`src/rtl/ddfs_sweep_ctrl.sv`:
```
// ddfs_sweep_ctrl -- frequency sweep sequencer for a DDFS carrier FCW.
//
// Purpose:
//   On a start request the sweep configuration is captured into shadow
//   registers. The sweep then steps the carrier frequency control word from
//   start_fcw to stop_fcw (inclusive) in increments of step. Each FCW value
//   is held for dwell+1 cycles. A configuration with a zero step, or with
//   start above stop, is rejected: the block reports done together with
//   cfg_err and does not touch the FCW.
//
// Build option:
//   DDFS_SWEEP_WRAP_EN -- when defined, cont_i selects a continuous sweep
//   that reloads start_fcw (pulsing wrap_o) instead of finishing. When it is
//   undefined, cont_i is ignored and wrap_o is tied low.
//
// Ports:
//   clk          system clock, rising edge
//   reset        asynchronous active-low reset
//   start_i      one-cycle sweep request (accepted only in IDLE, abort_i low)
//   abort_i      terminates a running sweep, highest priority
//   start_fcw_i  first FCW of the sweep
//   stop_fcw_i   last permitted FCW (inclusive)
//   step_i       FCW increment per step
//   dwell_i      extra hold cycles per FCW value
//   cont_i       1 = continuous sweep, 0 = one-shot
//   fcw_c_o      carrier FCW to the DDFS
//   busy_o       sweep in progress (state == SWEEP)
//   step_o       one-cycle pulse on every fcw_c_o update
//   wrap_o       one-cycle pulse when a continuous sweep reloads start
//   done_o       one-cycle pulse at sweep end
//   cfg_err_o    one-cycle pulse with done_o on a rejected configuration

module ddfs_sweep_ctrl #(
    parameter int PHASE_WIDTH = 32,
    parameter int DWELL_WIDTH = 24
) (
    input  logic                   clk,
    input  logic                   reset,
    input  logic                   start_i,
    input  logic                   abort_i,
    input  logic [PHASE_WIDTH-1:0] start_fcw_i,
    input  logic [PHASE_WIDTH-1:0] stop_fcw_i,
    input  logic [PHASE_WIDTH-1:0] step_i,
    input  logic [DWELL_WIDTH-1:0] dwell_i,
    input  logic                   cont_i,
    output logic [PHASE_WIDTH-1:0] fcw_c_o,
    output logic                   busy_o,
    output logic                   step_o,
    output logic                   wrap_o,
    output logic                   done_o,
    output logic                   cfg_err_o
);

    typedef enum logic [1:0] {
        IDLE  = 2'd0,
        SWEEP = 2'd1,
        DONE  = 2'd2
    } state_t;

    state_t state_r, state_s;

    // Shadow configuration, captured on an accepted start.
    logic [PHASE_WIDTH-1:0] start_fcw_r, start_fcw_s;
    logic [PHASE_WIDTH-1:0] stop_fcw_r,  stop_fcw_s;
    logic [PHASE_WIDTH-1:0] inc_r,       inc_s;
    logic [DWELL_WIDTH-1:0] dwell_r,     dwell_s;

    // Datapath and registered outputs.
    logic [PHASE_WIDTH-1:0] fcw_r,       fcw_s;
    logic [DWELL_WIDTH-1:0] cnt_r,       cnt_s;
    logic                   busy_r,      busy_s;
    logic                   step_pls_r,  step_pls_s;
    logic                   done_pls_r,  done_pls_s;
    logic                   cfg_err_r,   cfg_err_s;

    // One bit wider than the FCW so that a carry out marks the end of range
    // instead of silently wrapping to a small frequency.
    logic [PHASE_WIDTH:0]   sum_s;
    logic                   next_ok_s;
    logic                   cfg_bad_s;

`ifdef DDFS_SWEEP_WRAP_EN
    logic                   cont_r,      cont_s;
    logic                   wrap_pls_r,  wrap_pls_s;
`else
    logic                   unused_cont_s;
    assign unused_cont_s = cont_i;
`endif

    // Candidate next FCW and its range check against the latched stop value.
    assign sum_s     = {1'b0, fcw_r} + {1'b0, inc_r};
    assign next_ok_s = (sum_s[PHASE_WIDTH] == 1'b0) &&
                       (sum_s[PHASE_WIDTH-1:0] <= stop_fcw_r);

    // Configuration check runs on the live inputs at the moment of start.
    assign cfg_bad_s = (step_i == {PHASE_WIDTH{1'b0}}) ||
                       (start_fcw_i > stop_fcw_i);

    // Next-state, datapath and pulse-output decode.
    always_comb begin
        state_s     = state_r;
        start_fcw_s = start_fcw_r;
        stop_fcw_s  = stop_fcw_r;
        inc_s       = inc_r;
        dwell_s     = dwell_r;
        fcw_s       = fcw_r;
        cnt_s       = cnt_r;
        step_pls_s  = 1'b0;
        done_pls_s  = 1'b0;
        cfg_err_s   = 1'b0;
`ifdef DDFS_SWEEP_WRAP_EN
        cont_s      = cont_r;
        wrap_pls_s  = 1'b0;
`endif
        case (state_r)
            IDLE: begin
                if (start_i && !abort_i) begin
                    start_fcw_s = start_fcw_i;
                    stop_fcw_s  = stop_fcw_i;
                    inc_s       = step_i;
                    dwell_s     = dwell_i;
`ifdef DDFS_SWEEP_WRAP_EN
                    cont_s      = cont_i;
`endif
                    if (cfg_bad_s) begin
                        state_s    = DONE;
                        done_pls_s = 1'b1;
                        cfg_err_s  = 1'b1;
                    end else begin
                        state_s    = SWEEP;
                        fcw_s      = start_fcw_i;
                        cnt_s      = dwell_i;
                        step_pls_s = 1'b1;
                    end
                end else begin
                    state_s = IDLE;
                end
            end
            SWEEP: begin
                if (abort_i) begin
                    state_s = IDLE;
                end else if (cnt_r != {DWELL_WIDTH{1'b0}}) begin
                    cnt_s = cnt_r - {{(DWELL_WIDTH-1){1'b0}}, 1'b1};
                end else if (next_ok_s) begin
                    fcw_s      = sum_s[PHASE_WIDTH-1:0];
                    cnt_s      = dwell_r;
                    step_pls_s = 1'b1;
                end else begin
`ifdef DDFS_SWEEP_WRAP_EN
                    if (cont_r) begin
                        fcw_s      = start_fcw_r;
                        cnt_s      = dwell_r;
                        step_pls_s = 1'b1;
                        wrap_pls_s = 1'b1;
                    end else begin
                        state_s    = DONE;
                        done_pls_s = 1'b1;
                    end
`else
                    state_s    = DONE;
                    done_pls_s = 1'b1;
`endif
                end
            end
            DONE: begin
                state_s = IDLE;
            end
            default: begin
                state_s = IDLE;
            end
        endcase
        busy_s = (state_s == SWEEP);
    end

    // FSM state register.
    always_ff @(posedge clk or negedge reset) begin
        if (!reset) begin
            state_r <= IDLE;
        end else begin
            state_r <= state_s;
        end
    end

    // Shadow configuration, FCW, dwell counter and registered pulse outputs.
    always_ff @(posedge clk or negedge reset) begin
        if (!reset) begin
            start_fcw_r <= {PHASE_WIDTH{1'b0}};
            stop_fcw_r  <= {PHASE_WIDTH{1'b0}};
            inc_r       <= {PHASE_WIDTH{1'b0}};
            dwell_r     <= {DWELL_WIDTH{1'b0}};
            fcw_r       <= {PHASE_WIDTH{1'b0}};
            cnt_r       <= {DWELL_WIDTH{1'b0}};
            busy_r      <= 1'b0;
            step_pls_r  <= 1'b0;
            done_pls_r  <= 1'b0;
            cfg_err_r   <= 1'b0;
        end else begin
            start_fcw_r <= start_fcw_s;
            stop_fcw_r  <= stop_fcw_s;
            inc_r       <= inc_s;
            dwell_r     <= dwell_s;
            fcw_r       <= fcw_s;
            cnt_r       <= cnt_s;
            busy_r      <= busy_s;
            step_pls_r  <= step_pls_s;
            done_pls_r  <= done_pls_s;
            cfg_err_r   <= cfg_err_s;
        end
    end

`ifdef DDFS_SWEEP_WRAP_EN
    // Continuous-mode flag and wrap pulse.
    always_ff @(posedge clk or negedge reset) begin
        if (!reset) begin
            cont_r     <= 1'b0;
            wrap_pls_r <= 1'b0;
        end else begin
            cont_r     <= cont_s;
            wrap_pls_r <= wrap_pls_s;
        end
    end

    assign wrap_o = wrap_pls_r;
`else
    assign wrap_o = 1'b0;
`endif

    assign fcw_c_o   = fcw_r;
    assign busy_o    = busy_r;
    assign step_o    = step_pls_r;
    assign done_o    = done_pls_r;
    assign cfg_err_o = cfg_err_r;

endmodule

```
`config.mk`:
```
export PLATFORM = ihp-sg13g2
export DESIGN_NAME = ddfs_sweep_ctrl
export DESIGN_NICKNAME = d
export VERILOG_FILES = /design/src/rtl/ddfs_sweep_ctrl.sv
export SDC_FILE = /design/constraint.sdc
export NUM_CORES = 1
export LEC_CHECK = 0
export CORE_ASPECT_RATIO = 1.5
export CORE_MARGIN = 20
export CORE_UTILIZATION = 44
export CTS_CLUSTER_DIAMETER = 60
export DETAILED_ROUTE_END_ITERATION = 7
export DONT_BUFFER_PORTS = 1
export PLACE_DENSITY = 0.65
export SYNTH_ARGS = -nofsm -noshare
export SYNTH_HDL_FRONTEND = slang
export SYNTH_SLANG_ARGS = --single-unit
```
`constraint.sdc`:
```
create_clock -name clk -period 9.2 [get_ports clk]
set_input_delay 0.92 -clock clk [delete_from_list [all_inputs] [get_ports clk]]
set_output_delay 0.92 -clock clk [all_outputs]
set_load 0.03 [all_outputs]
```
Word level (Yosys, flattened, before mapping):

Cells that the tools add are included.

* input port bits: 125
* output and inout bits: 37
* word-level logic and storage cells: 65
* bits in registers: 150

* bitwise gates (word level): 1
* muxes and demuxes: 31
* add/subtract/negate cells: 2
* equal/unequal tests: 8
* reduce and logical (&&, ||, !) cells: 11
* order comparisons: 2

Operators with widths (number)
* $mux W32: 5
* $mux W24: 5
* $pmux W32 S2: 1
* $pmux W24 S2: 1
* $add A32 B32 Y33: 1
* $gt A32 B32 Y1: 1
* $le A32 B32 Y1: 1
* $logic_not A32 Y1: 1
* $reduce_bool A24 Y1: 1
* $sub A24 B1 Y24 const B: 1
* $mux W1: 11
* $mux W2: 5
* $ne A2 B2 Y1 const B: 5
* $reduce_and A6 Y1: 1
* $reduce_and A5 Y1: 1
* $eq A2 B1 Y1 const B: 2
* $pmux W1 S2: 2
* $pmux W2 S2: 1
* $ne A3 B3 Y1 const B: 1
* $logic_and A1 B1 Y1: 2
* $logic_not A2 Y1: 1
* $reduce_and A2 Y1: 1
* $reduce_bool A2 Y1: 1
* $logic_not A1 Y1: 1
* 2 further kinds: 2

Longest topological paths before layout:

Gate-level depths: netlist of run 1.

* depth after elaboration: 8
* mapped depth: 29
* gate-level depth less buffers: 18

Worst setup path after synthesis of run 1:

No wires, ideal clock.

* kind: register -> register
* from: register fcw_r[0] (netlist: fcw_c_o[0])
* to: register fcw_r[29] (netlist: fcw_c_o[29])
* library setup time: 123 ps
* path buffers: 11
* arrival: 3295 ps
* stages on the path, launching flop included: 29
* required time: 9077 ps
* slack: 5782 ps
* period minus slack after synthesis: 3418 ps
* cell sequence: dfrbpq_1 buf_8 nand3_1 a221oi_1 buf_2 o21ai_1 buf_4 a221oi_1 buf_2 buf_8 nand3b_1 nand4_1 buf_1 or4_1 nor4_2 and4_1 a221oi_1 and2_1 a221oi_1 buf_4 nand4_1 and4_1 buf_4 a21oi_1 buf_8 or2_2 buf_8 buf_16 mux2_1

* word-level cells in the longest chain between the ends: 5
* elaborated cells between the ends (all ways): 10
* those cells by class: add/sub: 1; order compare: 1; eq/ne: 1; mux: 4; bitwise: 1; reduce/logical: 2

RTL lines
* from (decl): RTL line 69 `logic [PHASE_WIDTH-1:0] fcw_r, fcw_s;`
* from (signal assigned): RTL line 191 `fcw_r <= {PHASE_WIDTH{1'b0}};`
* from (signal assigned): RTL line 202 `fcw_r <= fcw_s;`
* $add A32 B32 Y33 *: RTL line 91 `assign sum_s = {1'b0, fcw_r} + {1'b0, inc_r};`
* $le A32 B32 Y1 (tied with other cells): RTL line 93 `(sum_s[PHASE_WIDTH-1:0] <= stop_fcw_r);`
* $logic_and A1 B1 Y1 / $mux W32 (equally long branches): RTL line 92, 142
* $ne A2 B2 Y1 (no line) / $mux W32 (equally long branches)
* $reduce_and A6 Y1 (no line) / $pmux W32 S2 (equally long branches)

Every way passes the cells marked *; elsewhere a longest branch is shown, timed or not. The select of a mux whose other input is x is not followed.
A chain may end at the register's enable or synchronous reset.

Worst setup path in the final report of run 1:

* from: register fcw_r[0] (netlist: fcw_c_o[0])
* to: register fcw_r[17] (netlist: fcw_c_o[17])

The elaborated chain is that of the path after synthesis.

==> summary.md, run 1 <==
| Metric | Value |
|---|---|
| DRT iter0 DRCs | 722 |
| Row Count | 72 |
| Critical path origin | fcw_c_o[0] |
| Initial Util | 0.4469 |
| Die area | 70830 sq um |
| Horiz. Die Dim | 224.1 um |
| Delay-heaviest family, CP | compound AO/OA/AOI/OAI gates |
| First-pass GRT wire length | 76240 um |
| Min-Delay Path Class | flip-flop to flip-flop |
| Fin crit period | 5573 ps |
| CP Capture Type | flip-flop |
| WL per Instance | 33.80 um |
| Slowest stage delay, CP | 600 ps |
| H-Tree Depth | 5 |
| Nets | 1650 |
| Clock sinks | 148 |
| Postcts setup bufs | 0 |
| Max-fanout violation count | 1 |
| Largest net degree at the start of global routing | 149 |
| CP max-delay cell | a221oi_1 |
| Post-CTS Resized | 0 |
| R2r setup slk | 3630 ps |
| Synth cell count leaders | o21ai_1 (172), dfrbpq_1 (148), buf_1 (111) |
| Grt ovf | 0 |
| Via count | 10983 |
| Failing checks | fanout limit |
| Sequential share of the synthesized area | 0.3242 |
| Hold path start | cnt_r[20] |
| Top cells by area, synth | dfrbpq_1 (32%), mux2_1 (8.6%), o21ai_1 (7.0%) |
| Post-DP HPWL | 41070 um |
| N_diodes | 0 |
| Max_cap viols | 0 |
| Cts bufs inserted | 49 |
| Proportion of layout cells with a drive suffix above 1 | 0.04756 |
| Vias per Instance | 7.155 |
| Layout area overhead | 0.5273% |
| Unrepaired setup endpoints after global routing | no |
| IO buf count | 0 |
| IO Pins | 162 |
| Worst EP required | 9460 ps |
| Synth top area share | 0.3242 |
| Final Hold Viols | 0 |
| DRT Wirelength | 51880 um |
| Cell with the most instances after synthesis | o21ai_1 |
| CP arrival | 5830 ps |
| Cells after synthesis | 1588 |
| Clock-pin slew on the worst setup and hold paths | 30 ps |
| Design Area, Final | 22480 sq um |
| DIE HEIGHT | 316.1 um |
| Post-synth top flop | dfrbpq_1 |
| Worst setup margin | 3627 ps |
| Drt pass-1 iters | 6 |
| Synthesized flop and latch total | 148 |
| Max Clock Skew | 6.125 ps |
| Tap Count | 0 |
| Count of pins over their slew limit | 0 |
| Worst reg2reg path startpoint | fcw_c_o[0] |
| Post-Syn Area | 22360 sq um |
| Worst-case clock buffer depth | 3 |
| Most repeated library cell on the critical path | buf_1 |
| Worst-path fanout max | 8 |
| Core area | 50030 sq um |
| CTS tree | built |
| CP Launch Type | flip-flop |
| Warnings, synthesis | 1 |
| Share of the clock period used by the worst path | 0.6058 |
| Fillers | 3111 |
| Final ANT Viol Nets | 0 |
| Dpl cell area | 20910 sq um |
| GRT Total Usage | 0.09592 |
| # setup viols final | 0 |
| TNS Setup | 0 ps |
| Remaining DRCs | 0 |
| Status | complete, but fails checks |
| Final Wtd Congestion | 0.5447 |
| Critical path class | flip-flop to flip-flop |
| Initial antenna violation count | 0 |
| Synth cell types | 38 |
| Worst slew margin | 0.6499 |
| Hold buffer count at cts | 0 |
| Root buffer cell | buf_8 |
| CP bufs+invs | 4 |
| Clock latency on the worst-skew pair | 390 ps |
| Vias in the first global route | 10371 |
| Post-Place Worst Slack | 3550 ps |
| Fmax | 179.4 MHz |
| Worst path cell trace | buf_1 -> nand3_1 -> a221oi_1 -> o21ai_1 -> a221oi_1 -> buf_1 -> nand4_1 -> a21oi_1 -> xnor2_1 -> xnor2_1 -> nand4_1 -> nor3_1 -> a21oi_1 -> a221oi_1 -> nand4_1 -> and4_1 -> a21oi_1 -> or2_2 -> buf_1 -> buf_1 -> mux2_1 |
| Syn nets | 1713 |
| Yosys top cell by area | dfrbpq_1 |
| Post-Syn Area per Cell | 14.08 sq um |
| Worst Tran Pin Value | 877.9 ps |
==> layout make-up <==
| cell class | instances | area [sq um] | share of cell area |
|---|---|---|---|
| clock buffer | 49 | 1504 | 0.06691 |
| inverter | 74 | 415.5 | 0.01848 |
| multi-input combinational | 1171 | 12660 | 0.5630 |
| timing repair buffer | 80 | 580.6 | 0.02583 |
| sequential | 148 | 7250 | 0.3225 |
| tie | 1 | 7.258 | 0.0003228 |
| clock inverter | 12 | 65.32 | 0.002906 |
==> state kept, by name, indices dropped and copies added, names as in the netlist <==
register	flops
cfg_err_o	1
cnt_r	24
done_o	1
dwell_r	24
fcw_c_o	32
inc_r	32
state_r	1
step_o	1
stop_fcw_r	32
==> stage by stage <==
stage / utilization / hold WS [ps] / instances
after CTS: 0.4493 / 300.0 / 1535
after detailed placement: 0.4179 / 291.7 / 1474
after global routing: 0.4493 / 314.2 / 1535
after global placement: 0.4179 / 285.2 / 1474
after floorplan: - / 274.2 / 1588
final: 0.4493 / 294.9 / 1535
==> cells in the final DEF, fill, tap and decap left out, types with 57 or more instances in the layout <==
cell type and instances:
nor2_1 108, mux2_1 106, inv_1 85, xnor2_1 57, dfrbpq_1 148, o21ai_1 172
nand2_1 108, buf_1 80, a21oi_1 89
==> metal layers <==
metal | GRT usage | wire [um] | up-vias
Metal4 | 0.006339 | 2453 | 4
Metal2 | 0.2514 | 27840 | 5184
Metal1 | - | - | 5465
Metal3 | 0.1399 | 21560 | 330
Metal5 | 0 | 21 | -
==> worst paths after layout <==
check / to / depth (start not counted)
max in group asynchronous: inc_r[1] / 0
worst max register to register: fcw_c_o[17] / 21
min in group asynchronous: inc_r[30] / 0
worst min-delay path: cnt_r[20] / 2
worst max-delay path: fcw_c_o[17] / 21
worst min register to register: cnt_r[20] / 2
==> worst min-delay path: cells and delay by family (launching register included) <==
family | cells | cell delay (ps)
AO/OA/AOI/OAI | 1 | 40
AND/OR/NAND/NOR | 1 | 40
flip-flops | 1 | 180
==> cell families after synthesis <==
logic type,count (synthesis),share of synthesized area
buf+inv,268,0.1095
mux,106,0.08601
xor+xnor,104,0.06751
simple gates,578,0.2373
flops,148,0.3242
compound gates,383,0.1751
other cells,1,0.0003246
Power of run 1 is left out: the tool's default activity adds up to more than one toggle a clock period on the data nets, which glitch-free logic cannot reach.
==> run 2: changes to the inputs <==
--- a/config.mk
+++ b/config.mk
@@ -5,13 +5,14 @@
 export SDC_FILE = /design/constraint.sdc
 export NUM_CORES = 1
 export LEC_CHECK = 0
+export ABC_AREA = 1
 export CORE_ASPECT_RATIO = 1.5
 export CORE_MARGIN = 20
 export CORE_UTILIZATION = 44
 export CTS_CLUSTER_DIAMETER = 60
 export DETAILED_ROUTE_END_ITERATION = 7
 export DONT_BUFFER_PORTS = 1
-export PLACE_DENSITY = 0.65
+export PLACE_DENSITY = 0.66
 export SYNTH_ARGS = -nofsm -noshare
 export SYNTH_HDL_FRONTEND = slang
 export SYNTH_SLANG_ARGS = --single-unit
==> constraint.sdc (replaced) <==
create_clock -name clk -period 5.55 [get_ports clk]
set_input_delay 0.555 -clock clk [delete_from_list [all_inputs] [get_ports clk]]
set_output_delay 0.555 -clock clk [all_outputs]
set_load 0.03 [all_outputs]
==> summary.md, run 2 <==
| Metric | Value |
|---|---|
| Max_cap viols | 0 (unchanged) |
| Post-synth top flop | dfrbpq_1 |
| Fin crit period | 4038 ps (-1535 ps) |
| Worst-path fanout max | 8 (unchanged) |
| Final Wtd Congestion | 0.5259 (-3.5%) |
| Largest net degree at the start of global routing | 149 (unchanged) |
| Most frequent cells in the layout | nand2_1 (265), inv_1 (191), o21ai_1 (178) |
| Hold buffer count at cts | 0 (unchanged) |
| Critical path class | flip-flop to flip-flop |
| Worst reg2reg path startpoint | fcw_c_o[1] |
| Grt ovf | 0 (unchanged) |
| Initial Util | 0.4480 (+0.001030) |
| Dpl cell area | 18060 sq um (-14%) |
| Horiz. Die Dim | 206.4 um (-7.9%) |
| Count of pins over their slew limit | 0 (unchanged) |
| Warnings, synthesis | 1 (unchanged) |
| Proportion of layout cells with a drive suffix above 1 | 0.1614 (+0.1138) |
| Unrepaired setup endpoints after global routing | no |
| Slowest stage delay, CP | 330 ps (-270 ps) |
| TNS Setup | 0 ps (unchanged) |
| CP arrival | 4290 ps (-1540 ps) |
| Finished Layout Cells | 1481 (-3.5%) |
| H-Tree Depth | 5 (unchanged) |
| WL per Instance | 26.02 um (-23%) |
| Reg2reg path depth | 40 (+90%) |
| Core area | 40810 sq um (-18%) |
| Remaining DRCs | 0 (unchanged) |
| Max-fanout violation count | 1 (unchanged) |
| Clock latency on the worst-skew pair | 370 ps (-20 ps) |
| CP Launch Type | flip-flop |
| Post-Place Worst Slack | 1417 ps (-2133 ps) |
| Final Hold Viols | 0 (unchanged) |
| Hold path start | dwell_r[8] |
| Worst setup margin | 1512 ps (-2115 ps) |
| Worst r2r dst | fcw_c_o[14] |
| Vias per Instance | 5.906 (-17%) |
| Synth cell count leaders | nand2_1 (265), inv_1 (179), o21ai_1 (178) |
| P_leak | 1424 nW |
| Worst-case clock buffer depth | 3 (unchanged) |
| Post-CTS Resized | 0 (unchanged) |
| Fmax | 247.7 MHz (+38%) |
| Worst EP required | 5800 ps (-3660 ps) |
| Core Util, Final | 0.4811 (+0.03175) |
| Hold path cells | 2 (unchanged) |
| Worst vdd ir | 3.456 mV |
| Yosys top cell by area | dfrbpq_1 |
| Cts bufs inserted | 49 (unchanged) |
| # setup viols final | 0 (unchanged) |
| Worst slew margin | 0.8115 (+0.1616) |
| IO buf count | 0 (unchanged) |
| Initial antenna violation count | 0 (unchanged) |
| Failing checks | fanout limit |
| Syn nets | 1531 (-11%) |
| Status | complete, but fails checks |
| Layout area overhead | 7.385% |
| Max Clock Skew | 5.712 ps (-0.4124 ps) |
| Via count | 8747 (-20%) |
| Most repeated library cell on the critical path | nand2_2 |
| Top cells by area, synth | dfrbpq_1 (40%), nand2_1 (11%), o21ai_1 (8.8%) |
| Fillers | 2466 (-21%) |
| GRT Total Usage | 0.08659 (-0.009328) |
| Drt pass-1 iters | 5 (-1) |
| Min-Delay Path Class | flip-flop to flip-flop |
| Cells after synthesis | 1406 (-11%) |
| Final ANT Viol Nets | 0 (unchanged) |
| Post-Syn Area per Cell | 13.00 sq um (-7.7%) |
| Cell with the most instances after synthesis | nand2_1 |
| Clock sinks | 148 (unchanged) |
| Synth cell types | 35 (-7.9%) |
| Pwr per Cell Area | 239.7 nW/um^2 |
| Synth top area share | 0.3966 (+0.07240) |
| Commonest non-fill, non-tap cell in the layout | nand2_1 |
| Vias in the first global route | 8790 (-15%) |
| Design Area, Final | 19630 sq um (-13%) |
| R2r setup slk | 1510 ps (-2110 ps) |
| IO Pins | 162 (unchanged) |
| First-pass GRT wire length | 58850 um (-23%) |
| CTS tree | built |
| Postcts setup bufs | 0 (unchanged) |
| Tap Count | 0 (unchanged) |
| DRT iter0 DRCs | 416 (-42%) |
| N_diodes | 0 (unchanged) |
| Hold Path Sink | dwell_r[8] |
| DIE HEIGHT | 289.6 um (-8.4%) |
| Sequential share of the synthesized area | 0.3966 (+0.07240) |
| CP Capture Type | flip-flop |
| Die area | 59790 sq um (-16%) |
| Placed insts | 1420 (-3.7%) |
| Post-Syn Area | 18280 sq um (-18%) |
| Row Count | 65 (-9.7%) |
| Share of the clock period used by the worst path | 0.7275 (+0.1218) |
| Synthesized flop and latch total | 148 (unchanged) |
| CP max-delay cell | dfrbpq_1 |
| Worst Tran Pin Value | 472.7 ps (-405.2 ps) |
| Root buffer cell | buf_8 |
| Post-DP HPWL | 30670 um (-25%) |
| Clock-pin slew on the worst setup and hold paths | 30 ps (about the same) |
| DRT Wirelength | 38540 um (-26%) |
| Nets | 1596 (-3.3%) |
run 2: how the worst max path moves through the flow:
stage	slack, ps	cells past startpoint	from	to
final	1510	40	fcw_c_o[1]	fcw_c_o[14]
after global routing	960	48	cnt_r[0]	fcw_c_o[16]
after global placement	1420	37	fcw_c_o[1]	fcw_c_o[14]
after floorplan	2480	44	fcw_c_o[1]	fcw_c_o[31]
after CTS	1430	37	fcw_c_o[1]	fcw_c_o[14]
after detailed placement	1420	48	cnt_r[0]	fcw_c_o[19]
run 2: area by class of cell:
cell class / count / area (sq um) / share of cell area
tie cells: 1 / 7.258 / 0.0003697
flip-flops and latches: 148 / 7250 / 0.3693
inverters: 200 / 1134 / 0.05777
repair buffers: 68 / 495.3 / 0.02523
clock buffers: 49 / 1504 / 0.07662
multi-input cells: 1003 / 9174 / 0.4673
clock inverters: 12 / 65.32 / 0.003327
run 2: metrics by stage:
| stage | total power [mW] | hold WS, ps |
|---|---|---|
| 6_report | 4.706 | 287.6 |
| 5_1_grt | 4.993 | 267.8 |
| 3_5_place_dp | 3.474 | 282.3 |
| 3_3_place_gp | 3.441 | 278.9 |
| 2_1_floorplan | 3.202 | 267.9 |
| 4_1_cts | 4.737 | 254.1 |
run 2: logic make-up (layout without fill, tap and decap cells):
family / after synthesis / count (layout) / synth area share
multiplexers: 10 / 10 / 0.01062
flip-flops: 148 / 148 / 0.3966
AND/OR/NAND/NOR: 699 / 699 / 0.3320
XOR/XNOR: 34 / 34 / 0.02700
other: 1 / 1 / 0.0003970
AO/OA/AOI/OAI: 260 / 260 / 0.1322
buffers and inverters: 254 / 329 / 0.1011
run 2: layer usage:
layer	vias up	GRT usage	routed length, um
Metal1	4730	-	-
Metal5	-	0	0
Metal3	136	0.1280	15800
Metal4	0	0	1091
Metal2	3881	0.2286	21650
run 2: power by group:
part | internal [mW] | switching [mW] | total, mW
clock | 0.861 | 0.384 | 1.25
combinational | 0.530 | 0.779 | 1.31
sequential | 1.85 | 0.296 | 2.15
run 2: worst max-delay path, delay by kind of cell (launching register included):
| family | cells | cell delay, ps |
|---|---|---|
| xor+xnor | 2 | 420 |
| flops | 1 | 330 |
| buf+inv | 2 | 570 |
| simple gates | 35 | 2460 |
| compound gates | 1 | 130 |
Power figures use the tool's default switching activity.
